## src/rtl/audio_pkg.sv

```systemverilog
// Shared types for the audio sample FIFO.
// The optional event counters in audio_sample_fifo are enabled by AUDIO_FIFO_STATS_EN.
package audio_pkg;

  localparam int SAMPLE_W = 32;
  localparam int CNT_W    = 16;

  typedef logic [SAMPLE_W-1:0] sample_t;
  typedef logic [CNT_W-1:0]    cnt_t;

  // FILL waits for the prime level before playback; RUN pops on every request.
  typedef enum logic {
    ST_FILL = 1'b0,
    ST_RUN  = 1'b1
  } fifo_state_e;

  // Saturating increment so a long-running stream never wraps a statistic to zero.
  function automatic cnt_t sat_inc(input cnt_t value);
    if (value == {CNT_W{1'b1}}) begin
      return value;
    end
    return value + cnt_t'(1);
  endfunction

endpackage

```

## src/rtl/strobe_edge_det.sv

```systemverilog
// Registered rising-edge detector for a codec sample strobe.
// A strobe that is already high while reset is released stays disarmed
// until it has been seen low, so it cannot fake an event.
module strobe_edge_det (
  input  logic clk_i,
  input  logic reset_i,
  input  logic stb_i,
  output logic evt_o
);

  logic stb_q;
  logic stb_d;
  logic armed_q;
  logic armed_d;

  // Next-state for the delayed strobe and the arm flag; reset captures whether the strobe is low.
  always_comb begin
    stb_d   = stb_i;
    armed_d = armed_q | ~stb_i;
    if (reset_i) begin
      stb_d   = 1'b0;
      armed_d = ~stb_i;
    end
  end

  // Edge-detect state registers.
  always_ff @(posedge clk_i) begin
    stb_q   <= stb_d;
    armed_q <= armed_d;
  end

  assign evt_o = stb_i & ~stb_q & armed_q;

endmodule

```

## src/rtl/audio_sample_fifo.sv

```systemverilog
// Elastic sample buffer between an RX codec and a TX codec on one clock.
// Playback starts once PRIME samples are buffered and drops back to FILL on underflow.
// Define AUDIO_FIFO_STATS_EN to enable the saturating overflow/underflow counters.
module audio_sample_fifo
  import audio_pkg::*;
#(
  parameter int DEPTH = 8,
  parameter int PRIME = DEPTH / 2
) (
  input  logic                     lmmi_clk_i,
  input  logic                     reset_i,
  input  logic                     wr_stb_i,
  input  sample_t                  wr_dat_i,
  input  logic                     rd_stb_i,
  output sample_t                  rd_dat_o,
  output logic [$clog2(DEPTH):0]   level_o,
  output logic                     full_o,
  output logic                     empty_o,
  output logic                     run_o,
  output logic                     ovf_o,
  output logic                     udf_o,
  input  logic                     clr_flags_i,
  output logic [15:0]              ovf_cnt_o,
  output logic [15:0]              udf_cnt_o
);

  localparam int AW = $clog2(DEPTH);
  localparam int LW = AW + 1;
  localparam logic [LW-1:0] DEPTH_LVL = LW'(DEPTH);
  localparam logic [LW-1:0] PRIME_LVL = LW'(PRIME);

  logic wr_evt;
  logic rd_evt;

  strobe_edge_det u_wr_edge (
    .clk_i   (lmmi_clk_i),
    .reset_i (reset_i),
    .stb_i   (wr_stb_i),
    .evt_o   (wr_evt)
  );

  strobe_edge_det u_rd_edge (
    .clk_i   (lmmi_clk_i),
    .reset_i (reset_i),
    .stb_i   (rd_stb_i),
    .evt_o   (rd_evt)
  );

  sample_t     mem_q [DEPTH];
  logic [AW-1:0] wr_ptr_q, wr_ptr_d;
  logic [AW-1:0] rd_ptr_q, rd_ptr_d;
  logic [LW-1:0] level_q, level_d;
  fifo_state_e   state_q, state_d;
  sample_t       rd_dat_q, rd_dat_d;
  logic          ovf_q, ovf_d;
  logic          udf_q, udf_d;

  logic full;
  logic empty;
  logic in_run;
  logic pop;
  logic do_wr;
  logic ovf_evt;
  logic udf_evt;

  // Classify this cycle's strobe events into pop, store, overflow and underflow.
  always_comb begin
    full    = (level_q == DEPTH_LVL);
    empty   = (level_q == '0);
    in_run  = (state_q == ST_RUN);
    pop     = in_run & rd_evt & ~empty;
    udf_evt = in_run & rd_evt & empty;
    ovf_evt = wr_evt & full & ~pop;
    do_wr   = wr_evt & ~ovf_evt;
  end

  // Pointer, level, output sample and flag updates for the next cycle.
  always_comb begin
    wr_ptr_d = wr_ptr_q;
    rd_ptr_d = rd_ptr_q;
    level_d  = level_q;
    rd_dat_d = rd_dat_q;
    ovf_d    = ovf_q;
    udf_d    = udf_q;

    if (do_wr) begin
      wr_ptr_d = wr_ptr_q + AW'(1);
    end
    if (pop) begin
      rd_ptr_d = rd_ptr_q + AW'(1);
    end

    case ({do_wr, pop})
      2'b10:   level_d = level_q + LW'(1);
      2'b01:   level_d = level_q - LW'(1);
      default: level_d = level_q;
    endcase

    if (rd_evt && !in_run) begin
      rd_dat_d = '0;
    end else if (pop) begin
      rd_dat_d = mem_q[rd_ptr_q];
    end

    if (clr_flags_i) begin
      ovf_d = 1'b0;
      udf_d = 1'b0;
    end
    if (ovf_evt) begin
      ovf_d = 1'b1;
    end
    if (udf_evt) begin
      udf_d = 1'b1;
    end
  end

  // Playback state: enter RUN once primed, fall back to FILL on underflow.
  always_comb begin
    state_d = state_q;
    case (state_q)
      ST_FILL: begin
        if (level_d >= PRIME_LVL) begin
          state_d = ST_RUN;
        end
      end
      ST_RUN: begin
        if (udf_evt) begin
          state_d = ST_FILL;
        end
      end
      default: state_d = ST_FILL;
    endcase
  end

  // Control and status registers with synchronous reset.
  always_ff @(posedge lmmi_clk_i) begin
    if (reset_i) begin
      wr_ptr_q <= '0;
      rd_ptr_q <= '0;
      level_q  <= '0;
      state_q  <= ST_FILL;
      rd_dat_q <= '0;
      ovf_q    <= 1'b0;
      udf_q    <= 1'b0;
    end else begin
      wr_ptr_q <= wr_ptr_d;
      rd_ptr_q <= rd_ptr_d;
      level_q  <= level_d;
      state_q  <= state_d;
      rd_dat_q <= rd_dat_d;
      ovf_q    <= ovf_d;
      udf_q    <= udf_d;
    end
  end

  // Sample storage; contents are left as-is on reset since the pointers define validity.
  always_ff @(posedge lmmi_clk_i) begin
    if (!reset_i && do_wr) begin
      mem_q[wr_ptr_q] <= wr_dat_i;
    end
  end

`ifdef AUDIO_FIFO_STATS_EN
  cnt_t ovf_cnt_q, ovf_cnt_d;
  cnt_t udf_cnt_q, udf_cnt_d;

  // Saturating event counts, unaffected by the flag clear.
  always_comb begin
    ovf_cnt_d = ovf_cnt_q;
    udf_cnt_d = udf_cnt_q;
    if (ovf_evt) begin
      ovf_cnt_d = sat_inc(ovf_cnt_q);
    end
    if (udf_evt) begin
      udf_cnt_d = sat_inc(udf_cnt_q);
    end
  end

  // Counter registers, cleared only by reset.
  always_ff @(posedge lmmi_clk_i) begin
    if (reset_i) begin
      ovf_cnt_q <= '0;
      udf_cnt_q <= '0;
    end else begin
      ovf_cnt_q <= ovf_cnt_d;
      udf_cnt_q <= udf_cnt_d;
    end
  end

  assign ovf_cnt_o = ovf_cnt_q;
  assign udf_cnt_o = udf_cnt_q;
`else
  assign ovf_cnt_o = '0;
  assign udf_cnt_o = '0;
`endif

  assign rd_dat_o = rd_dat_q;
  assign level_o  = level_q;
  assign full_o   = full;
  assign empty_o  = empty;
  assign run_o    = in_run;
  assign ovf_o    = ovf_q;
  assign udf_o    = udf_q;

endmodule

```

## config.mk

```make
export PLATFORM = asap7
export DESIGN_NAME = audio_sample_fifo
export DESIGN_NICKNAME = d
export VERILOG_FILES = /design/src/rtl/audio_pkg.sv /design/src/rtl/strobe_edge_det.sv /design/src/rtl/audio_sample_fifo.sv
export SDC_FILE = /design/constraint.sdc
export NUM_CORES = 1
export LEC_CHECK = 0
export BUFFER_PORTS_ARGS = -buffer_cell BUFx2_ASAP7_75t_R
export CORE_MARGIN = 1.5
export CORE_UTILIZATION = 40
export CORNER = WC
export DETAILED_ROUTE_END_ITERATION = 8
export HOLD_SLACK_MARGIN = 8.0
export PLACE_DENSITY = 0.69
export REMOVE_ABC_BUFFERS = 1
export SLEW_MARGIN = 30
export SYNTH_ARGS = -nofsm -noshare
export SYNTH_HDL_FRONTEND = slang
export SYNTH_SLANG_ARGS = --single-unit
```

## constraint.sdc

```tcl
# times in ps, capacitances in fF
create_clock -name lmmi_clk_i -period 1008 [get_ports lmmi_clk_i]
set_input_delay 100.8 -clock lmmi_clk_i [delete_from_list [all_inputs] [get_ports lmmi_clk_i]]
set_output_delay 100.8 -clock lmmi_clk_i [all_outputs]
set_load 10 [all_outputs]
```

==> impl_metrics.yaml, run 1 <==
run_status:
  status: "finished, final reports clean"
cts:
  htree_levels: 1
  cts_sinks: 305
  clockBufferDepth: 3
  clk_latency_ps: 124
  root_buffer: "BUFx8"
  cts_resized: 0
  clkTransAtPathRegs_ps: 24
  cts_buffers: 18
  cts_tree: "built"
place:
  portBuffers: 77
  dp_hpwl_um: 2750
  place.gp.congestion: 0.533
  placed_cells: 1771
pwr:
  peakVddDrop_mv: 1.26
  powerDensity_mw_per_mm2: 3170
  leakage_nw: 2800
  power_w: 0.000690
worst_setup_path:
  crit_type: "reg -> reg"
  cp_slowest_stage_delay_ps: 106
  cp.required_ps: 1129
  crit_path_start_kind: "register"
  cp_cell_sequence: "AND3x2 -> NAND2x2 -> INVx2 -> OR5x1 -> BUFx3 -> NOR2x1 -> FAx1 -> INVx1 -> OR3x1 -> OA211x2 -> OA31x2"
  crit_buf_inv: 3
  crit_path_start: "level_o[0]"
  reg2reg_from: "level_o[0]"
  crit_slowest_cell: "DFFHQNx1"
  critPathCaptureType: "register"
  path_max_fanout: 39
  crit_arrival_ps: 815
  critPathTopFamily: "simple AND/OR/NAND/NOR gates"
min_path:
  min_from: "reset_i"
  hold_path.class: "in -> reg"
global_routing:
  grt.total_usage_pct: 7.61
  gr-total-overflow: 0
  grt_max_degree: 78
  grt_pass1_vias: 12524
  grt_pass1_wl_um: 6690
floorplan:
  ios: 110
  start_util_pct: 40.6
  dieArea_um2: 661
  num_rows: 83
  fp.coreArea_um2: 508
  die_w_um: 25.7
  die_y_um: 25.7
yosys:
  yosysTopAreaCell: "DFFHQNx1"
  synth_ff_type: "DFFHQNx1"
  synth_top_area_share_pct: 43.1
  syn_avg_cell_area_um2: 0.124
  synth_common_cells: "305 x DFFHQNx1, 226 x AO21x1, 197 x NAND2x1"
  yosys_warnings: 1
  synth_area_leaders: "DFFHQNx1 43%, AO21x1 9.6%, OA211x2 9.4%, NAND2x1 8.4%, BUFx2 6.1%"
  synth_seq_area_share_pct: 43.1
  ys_async_sr_fraction_pct: 0
  ys_ff_latch: 305
  yosysMostFrequentCell: "DFFHQNx1"
  synth.distinct_cells: 34
  netlist_instances: 1657
  synth_area_um2: 206
drt:
  routedWlPerCell_um: 2.40
  drtIter0Drc: 255
  wl_um: 4340
  ant_nets: 0
  first_pass_iters: 4
  viasPerCell: 7.67
  dr_total_vias: 13877
  drc: 0
timing:
  hold_viol: 0
  max_slew_margin_pct: 35.0
  worstMarginPinSlew_ps: 208
  setup_viol: 0
  period_needed_ps: 695
  fin_worst_skew_ps: 12.4
  fin_crit_sh_pct: 68.9
  drv_slew: 0
  tns_ps: 0
  fmax_ghz: 1.44
  rsz0062_at_grt: "no"
final_layout:
  area_growth_pct: 5.51
  fillers: 2437
  diodes: 0
  layout.cells.non_filler: 1810
  finish.net_count: 1672
  drive_above_1_share_pct: 25.4
flow_run:
  drv_cap: 0
## state kept, by name, indices dropped and copies added (netlist names)
name and flops:
mem_q 256, rd_dat_o 32, level_o 4, rd_ptr_q 3, wr_ptr_q 3, ovf_o 1
run_o 1, u_rd_edge.armed_q 1, u_rd_edge.stb_q 1, u_wr_edge.armed_q 1, u_wr_edge.stb_q 1, udf_o 1
## worst reg2reg max path: cells and delay by family, from the launching register on
| family | cells | stage delay, ps |
|---|---|---|
| AOI/OAI and AO/OA | 2 | 101 |
| adders and majority gates | 1 | 71 |
| buffers and inverters | 3 | 139 |
| DFF | 1 | 106 |
| and+or+nand+nor | 5 | 277 |
## metal layers
| layer | wire (µm) | global-route usage, % | vias to the layer above | share of wire, % |
|---|---|---|---|---|
| M1 | - | - | 5396 | - |
| M5 | 104 | 1.33 | 0 | 2.4 |
| M2 | 1800 | 18.6 | 7674 | 41 |
| M6 | 0 | 0 | 0 | 0 |
| M7 | 0 | 0 | - | 0 |
| M3 | 2040 | 15.3 | 707 | 47 |
| M4 | 395 | 1.69 | 100 | 9.1 |
## cell type report
cell class,count,area (µm²),area share [%]
repair buffers,122,11.8,5.42
inverters,181,8.00,3.68
tie cells,32,1.40,0.643
well taps,166,4.84,2.23
clock buffers,29,7.83,3.60
multi-input cells,974,94.6,43.5
clock inverters,1,0.102,0.0469
flip-flops and latches,305,89.0,40.9
## stage by stage
step	hold WS (ps)	area [µm²]	setup WS, ps	util, %
5_1_grt	9.02	218	283	42.8
6_report	13.8	218	313	42.8
4_1_cts	13.4	216	315	42.5
2_1_floorplan	86.8	193	-694	-
3_3_place_gp	92.7	205	328	40.4
3_5_place_dp	93.1	208	317	40.9
## cell usage in the layout, fill, tap and decap left out, types with 4 or more instances in the layout
master / synthesis / final
DFFHQNx1: 305 / 302
AO21x1: 226 / 226
NAND2x1: 197 / 197
INVx1: 179 / 176
OA211x2: 166 / 166
BUFx2: 173 / 87
OR3x1: 70 / 70
NOR2x1: 69 / 69
AND3x1: 69 / 69
OA21x2: 68 / 68
AOI21x1: 66 / 66
TIELOx1: 1 / 32
BUFx16f: 0 / 18
BUFx6f: 0 / 15
AND2x2: 13 / 13
BUFx3: 21 / 9
BUFx10: 0 / 8
OR4x1: 6 / 6
BUFx5: 0 / 5
INVx2: 2 / 4
OAI21x1: 4 / 4
XNOR2x2: 4 / 4
## power breakdown
group	internal, W	switching (W)
combinational	0.0000609	0.0000450
clock	0.000128	0.0000973
sequential	0.000335	0.0000211
total	0.000524	0.000163
## final timing paths
path / slack [ps] / cells past startpoint / to
worst max register to register: 313 / 11 / run_o
worst min-delay path: 14 / 2 / u_wr_edge.armed_q
worst max-delay path: 313 / 11 / run_o
worst min register to register: 95 / 1 / u_wr_edge.armed_q
## timing repair
action	4_1_cts	5_1_grt
hold buffers	1	0
setup buffers	0	0
endpoints found under the hold margin	1	0
setup endpoints to repair	0	0
## kinds of logic after synthesis
group / after synthesis / synth area share, %
AO/OA/AOI/OAI: 537 / 27.0
XOR/XNOR: 4 / 0.311
adder cells (fa/ha/maj): 1 / 0.0990
buffers and inverters: 377 / 11.0
flip-flops: 305 / 43.1
other: 1 / 0.0212
AND/OR/NAND/NOR: 432 / 18.5
Note: power is estimated with default switching activity, not from simulation.
==> run 2, diff against run 1 <==
--- a/config.mk
+++ b/config.mk
@@ -5,13 +5,14 @@
 export SDC_FILE = /design/constraint.sdc
 export NUM_CORES = 1
 export LEC_CHECK = 0
+export ABC_AREA = 1
 export BUFFER_PORTS_ARGS = -buffer_cell BUFx2_ASAP7_75t_R
 export CORE_MARGIN = 1.5
 export CORE_UTILIZATION = 40
 export CORNER = WC
 export DETAILED_ROUTE_END_ITERATION = 8
 export HOLD_SLACK_MARGIN = 8.0
-export PLACE_DENSITY = 0.69
+export PLACE_DENSITY = 0.71
 export REMOVE_ABC_BUFFERS = 1
 export SLEW_MARGIN = 30
 export SYNTH_ARGS = -nofsm -noshare
==> constraint.sdc (replaced) <==
# times in ps, capacitances in fF
create_clock -name lmmi_clk_i -period 629 [get_ports lmmi_clk_i]
set_input_delay 62.9 -clock lmmi_clk_i [delete_from_list [all_inputs] [get_ports lmmi_clk_i]]
set_output_delay 62.9 -clock lmmi_clk_i [all_outputs]
set_load 10 [all_outputs]
==> impl_metrics.yaml, run 2 <==
worst_setup_path:
  r2r_cells: 10
  critPathCaptureType: "register"
  crit_buf_inv: 3
  cp_cell_sequence: "NAND2x2 -> INVx1 -> NAND2x2 -> INVx3 -> AOI21x1 -> AND3x1 -> NAND2x2 -> BUFx6f -> NAND2x1 -> OA21x2"
  critPathTopFamily: "simple AND/OR/NAND/NOR gates"
  crit_path_start_kind: "register"
  cp.required_ps: 726
  reg2reg_from: "level_o[1]"
  rr_endpoint: "mem_q[1][11]"
  crit_top_cell: "NAND2x2"
  path_max_fanout: 64
  crit_arrival_ps: 687
  rrSetupSlack_ps: 39
  crit_slowest_cell: "DFFHQNx1"
  crit_type: "reg -> reg"
  cp_slowest_stage_delay_ps: 106
min_path:
  hold_depth: 3
  hold_path.class: "in -> reg"
  min_to: "mem_q[2][12]"
  min_from: "wr_dat_i[12]"
pwr:
  powerDensity_mw_per_mm2: 5260
  peakVddDrop_mv: 2.05
  leakage_nw: 2910
final_layout:
  final_util_pct: 43.9
  final_cell_mix: "325 x OA21x2, 302 x DFFHQNx1, 296 x NAND2x1, 132 x AO21x1, 132 x BUFx2"
  area_growth_pct: 7.87
  diodes: 0
  multi_input_area_um2: 98.6
  final_common_cell: "OA21x2"
  register_area_um2: 89.0
  fillers: 2355
  regMostFlops: "mem_q"
  drive_above_1_share_pct: 34.3
  finish.net_count: 1623
  largest_reg_flops: 256
floorplan:
  die_y_um: 25.5
  ios: 110
  die_w_um: 25.5
  fp.coreArea_um2: 497
  start_util_pct: 40.7
  dieArea_um2: 650
  num_rows: 82
timing:
  fmax_ghz: 1.69
  worstMarginPinSlew_ps: 204
  fin_worst_skew_ps: 11.0
  hold_viol: 0
  drv_slew: 0
  rsz0062_at_grt: "no"
  tns_ps: 0
  fin_crit_sh_pct: 93.8
  setup_viol: 0
  max_slew_margin_pct: 36.2
  period_needed_ps: 590
place:
  dp_hpwl_um: 2460
  place.gp.congestion: 0.534
  portBuffers: 77
global_routing:
  gr-total-overflow: 0
  grt_max_degree: 84
  grt_pass1_wl_um: 6220
  grt_pass1_vias: 11964
  grt.total_usage_pct: 7.20
yosys:
  synth_common_cells: "325 x OA21x2, 305 x DFFHQNx1, 296 x NAND2x1"
  synth_seq_area_share_pct: 43.9
  syn_avg_cell_area_um2: 0.133
  synth_area_leaders: "DFFHQNx1 44%, OA21x2 16%, NAND2x1 13%, AOI21x1 5.9%, AO21x1 5.7%"
  yosys_warnings: 1
  yosysMostFrequentCell: "OA21x2"
  synth.distinct_cells: 30
  netlist_instances: 1517
  ys_ff_latch: 305
  synth_area_um2: 202
  synth_ff_type: "DFFHQNx1"
  yosysTopAreaCell: "DFFHQNx1"
  synth_top_area_share_pct: 43.9
  ys_async_sr_fraction_pct: 0
drt:
  routedWlPerCell_um: 2.24
  drc: 0
  ant_nets: 0
  route.m3.wl_um: 1820
  wl_um: 3950
  wirelength_m2_um: 1750
  dr_total_vias: 13203
  drtIter0Drc: 194
  wl_m4_um: 302
  first_pass_iters: 3
  viasPerCell: 7.50
cts:
  root_buffer: "BUFx8"
  htree_levels: 1
  clkTransAtPathRegs_ps: 25
  clockBufferDepth: 3
  cts_tree: "built"
  cts_sinks: 305
  cts_buffers: 18
  cts_setup_buffers: 0
  clk_latency_ps: 125
run_status:
  status: "finished, final reports clean"
flow_run:
  drv_cap: 0
## run 2: changes by cell type in the layout (fill, tap and decap cells not counted), moves of 36 or more
cell | previous run | this run
AND3x1 | 69 | 8
AO21x1 | 226 | 132
AOI21x1 | 66 | 102
BUFx2 | 87 | 132
INVx1 | 176 | 52
NAND2x1 | 197 | 296
NOR2x1 | 69 | 14
OA211x2 | 166 | 2
OA21x2 | 68 | 325
## run 2: worst max path at each step
stage / slack (ps) / to / cells after the start / from
finish: 39 / mem_q[1][11] / 10 / level_o[1]
global placement: 66 / mem_q[6][6] / 10 / level_o[1]
floorplan: -687 / rd_dat_o[0] / 6 / rd_ptr_q[0]
detailed placement: 58 / mem_q[6][24] / 10 / level_o[1]
CTS: 51 / mem_q[5][24] / 10 / level_o[1]
global route: 22 / mem_q[1][11] / 10 / level_o[1]
## run 2: per-stage QoR
step           cells  cell area [µm²]  total power [W]  setup slack (ps)  hold slack [ps]
6_report        1761              218          0.00115              38.8             16.1
2_1_floorplan   1405              192         0.000774              -687             54.2
3_3_place_gp    1678              205         0.000795              65.5             95.7
4_1_cts         1755              217          0.00115              50.6             12.6
3_5_place_dp    1680              206         0.000797              58.0             95.6
5_1_grt         1761              218          0.00118              21.6             11.1
## run 2: timing repair
action | in CTS | in global routing
gates resized for setup | 0 | 0
hold buffers | 43 | 0
endpoints found under the hold margin | 265 | 0
## run 2: report_power, final
| part | switching [W] | internal [W] |
|---|---|---|
| Combinational | 0.0000808 | 0.000122 |
| Clock | 0.000158 | 0.000202 |
| Sequential | 0.0000351 | 0.000547 |
## run 2: worst min-delay path: cells and delay by family
family	cells	cell delay (ps)
buffers and inverters	2	61
AOI/OAI and AO/OA	1	39
## run 2: layer usage
layer  track usage, %  vias to the layer above  part of all wire (%)
M5              0.978                        0                   1.9
M2               18.6                     7362                    44
M6                  0                        0                     0
M3               13.9                      606                    46
M1                  -                     5144                     -
M7                  0                        -                     0
M4               1.54                       91                   7.7
## run 2: final cells by class
cell class / instances / share of cell area, %
Clock buffer: 25 / 3.41
Clock inverter: 7 / 0.267
Inverter: 59 / 1.27
Multi-Input combinational cell: 1009 / 45.2
Sequential cell: 305 / 40.8
Tap cell: 164 / 2.19
Tie cell: 32 / 0.641
Timing Repair Buffer: 160 / 6.30
## run 2: cells by family (layout without fill, tap and decap cells)
logic type	Yosys count	in the layout	synth area share [%]
xor+xnor	2	2	0.158
other cells	1	32	0.0216
fa+ha+maj	1	1	0.101
simple gates	409	409	18.3
flops	305	305	43.9
compound gates	597	597	30.1
buf+inv	202	251	7.35
==> run 3, diff against run 2 <==
--- a/config.mk
+++ b/config.mk
@@ -8,11 +8,11 @@
 export ABC_AREA = 1
 export BUFFER_PORTS_ARGS = -buffer_cell BUFx2_ASAP7_75t_R
 export CORE_MARGIN = 1.5
-export CORE_UTILIZATION = 40
+export CORE_UTILIZATION = 55
 export CORNER = WC
 export DETAILED_ROUTE_END_ITERATION = 8
 export HOLD_SLACK_MARGIN = 8.0
-export PLACE_DENSITY = 0.71
+export PLACE_DENSITY = 0.88
 export REMOVE_ABC_BUFFERS = 1
 export SLEW_MARGIN = 30
 export SYNTH_ARGS = -nofsm -noshare
==> impl_metrics.yaml, run 3 (synthesis results as in run 2) <==
cts:
  cts_setup_buffers: 0
  cts_tree: "built"
  cts_sinks: 305
  htree_levels: 2
  clockBufferDepth: 3
  cts_buffers: 38
  clk_latency_ps: 138
  root_buffer: "BUFx4"
  clkTransAtPathRegs_ps: 23
global_routing:
  grt.total_usage_pct: 9.35
  gr-total-overflow: 0
  grt_max_degree: 66
  busiest_layer: "M2"
  use_m4_pct: 2.01
  grtUsagem3_pct: 19.3
  grt_use_m2_pct: 22.4
  grt_pass1_wl_um: 6170
  grt_pass1_vias: 12495
pwr:
  p_int_w: 0.000888
  sequentialPowerShare_pct: 50.2
  powerDensity_mw_per_mm2: 5260
  pwr-share-comb_pct: 17.9
  leakage_nw: 2920
  power_w: 0.00116
  swShare_pct: 23.4
  switching_power_w: 0.000272
  clkPwrFrac_pct: 31.9
  peakVddDrop_mv: 1.90
floorplan:
  dieArea_um2: 492
  start_util_pct: 55.9
  die_w_um: 22.2
  num_rows: 70
  ios: 110
  fp.coreArea_um2: 362
  die_y_um: 22.2
timing:
  rsz0062_at_grt: "no"
  hold_viol: 0
  fin_worst_skew_ps: 11.0
  fin_ws_ps: 35.0
  max_slew_margin_pct: 37.8
  setup_viol: 0
  fmax_ghz: 1.68
  fin_crit_sh_pct: 94.4
  worstMarginPinSlew_ps: 199
  drv_slew: 0
  period_needed_ps: 594
final_layout:
  final_common_cell: "OA21x2"
  diodes: 0
  largest_reg_flops: 256
  layout.cells.non_filler: 1801
  area_growth_pct: 9.21
  regMostFlops: "mem_q"
  design_area_um2: 221
  finish.net_count: 1673
  final_cell_mix: "325 x OA21x2, 302 x DFFHQNx1, 296 x NAND2x1, 176 x BUFx2, 132 x AO21x1"
  drive_above_1_share_pct: 36.8
worst_setup_path:
  crit_buf_inv: 3
  reg2reg_from: "level_o[0]"
  crit_arrival_ps: 705
  cp.required_ps: 740
  path_max_fanout: 34
  crit_type: "reg -> reg"
  crit_path_start: "level_o[0]"
  critPathCaptureType: "register"
  cp.depth: 10
  r2r_cells: 10
  crit_top_cell: "NAND2x2"
  crit_slowest_cell: "DFFHQNx1"
  cp_slowest_stage_delay_ps: 109
  crit_path_start_kind: "register"
  critPathTopFamily: "simple AND/OR/NAND/NOR gates"
  cp_cell_sequence: "INVx4 -> NOR2x1 -> NAND2x2 -> INVx3 -> AOI21x1 -> AND3x1 -> NAND2x2 -> BUFx3 -> NAND2x1 -> OA21x2"
drt:
  wirelength_m2_um: 1480
  wl_um: 3850
  first_pass_iters: 3
  drc: 0
  drtIter0Drc: 237
  ant_nets: 0
  dr_total_vias: 13477
  routedWlPerCell_um: 2.14
  viasPerCell: 7.48
  wl_m4_um: 410
  route.m3.wl_um: 1860
min_path:
  min_from: "wr_stb_i"
  hold_path.class: "in -> reg"
  hold_depth: 5
place:
  post-place-ws_ps: 59.1
  place.gp.congestion: 0.540
  dp_hpwl_um: 2360
  placed_area_um2: 206
  portBuffers: 77
  placed_cells: 1658
flow_run:
  drv_cap: 0
run_status:
  status: "finished, final reports clean"
[run 3: cell count changes in the layout (fill, tap and decap cells not counted), sizes merged]
cell,before,now
INV,66,59
BUF,185,256
[run 3: power by group through the flow]
stage	Clock [W]	Sequential, W	Combinational, W
4_1_cts	0.000373	0.000584	0.000207
5_1_grt	0.000389	0.000587	0.000217
3_3_place_gp	0	0.000597	0.000196
6_report	0.000371	0.000584	0.000208
2_1_floorplan	0	0.000595	0.000179
3_5_place_dp	0	0.000598	0.000199
[run 3: timing repair]
item                                   4_1_cts  5_1_grt
hold buffers                                75        2
endpoints found under the hold margin      266       15
resized for setup                            0        0
[run 3: worst reg2reg max path, stage delays in order, from the launching register on]
cell and delay [ps]:
DFFHQNx1 109, INVx4 31, NOR2x1 29, NAND2x2 33
INVx3 17, AOI21x1 43, AND3x1 102, NAND2x2 27
BUFx3 75, NAND2x1 60, OA21x2 41
[run 3: layout make-up]
class / instances / area [µm²]
multi-input combinational: 1009 / 98.6
tie: 32 / 1.40
clock buffer: 66 / 9.56
timing repair buffer: 190 / 15.6
tap: 140 / 4.08
fill: 1781 / 141
inverter: 59 / 2.80
sequential: 305 / 89.0
[run 3: metrics by stage]
step	setup TNS, ps	hold slack [ps]	utilization [%]
floorplan	-26642	54.2	-
global placement	0	95.8	56.4
detailed placement	0	95.6	56.8
CTS	0	8.67	61.0
global route	0	10.4	61.0
finish	0	16.4	61.0
[run 3: final timing paths]
| path | end | slack [ps] |
|---|---|---|
| min | u_wr_edge.armed_q | 16 |
| max | mem_q[7][7] | 35 |
| min reg2reg | mem_q[4][25] | 97 |
| max reg2reg | mem_q[7][7] | 35 |
[run 3: routing by layer]
layer	vias up	share of wire [%]
M7	-	0
M6	0	0
M5	0	2.5
M4	110	11
M3	760	48
M2	7349	38
M1	5258	-
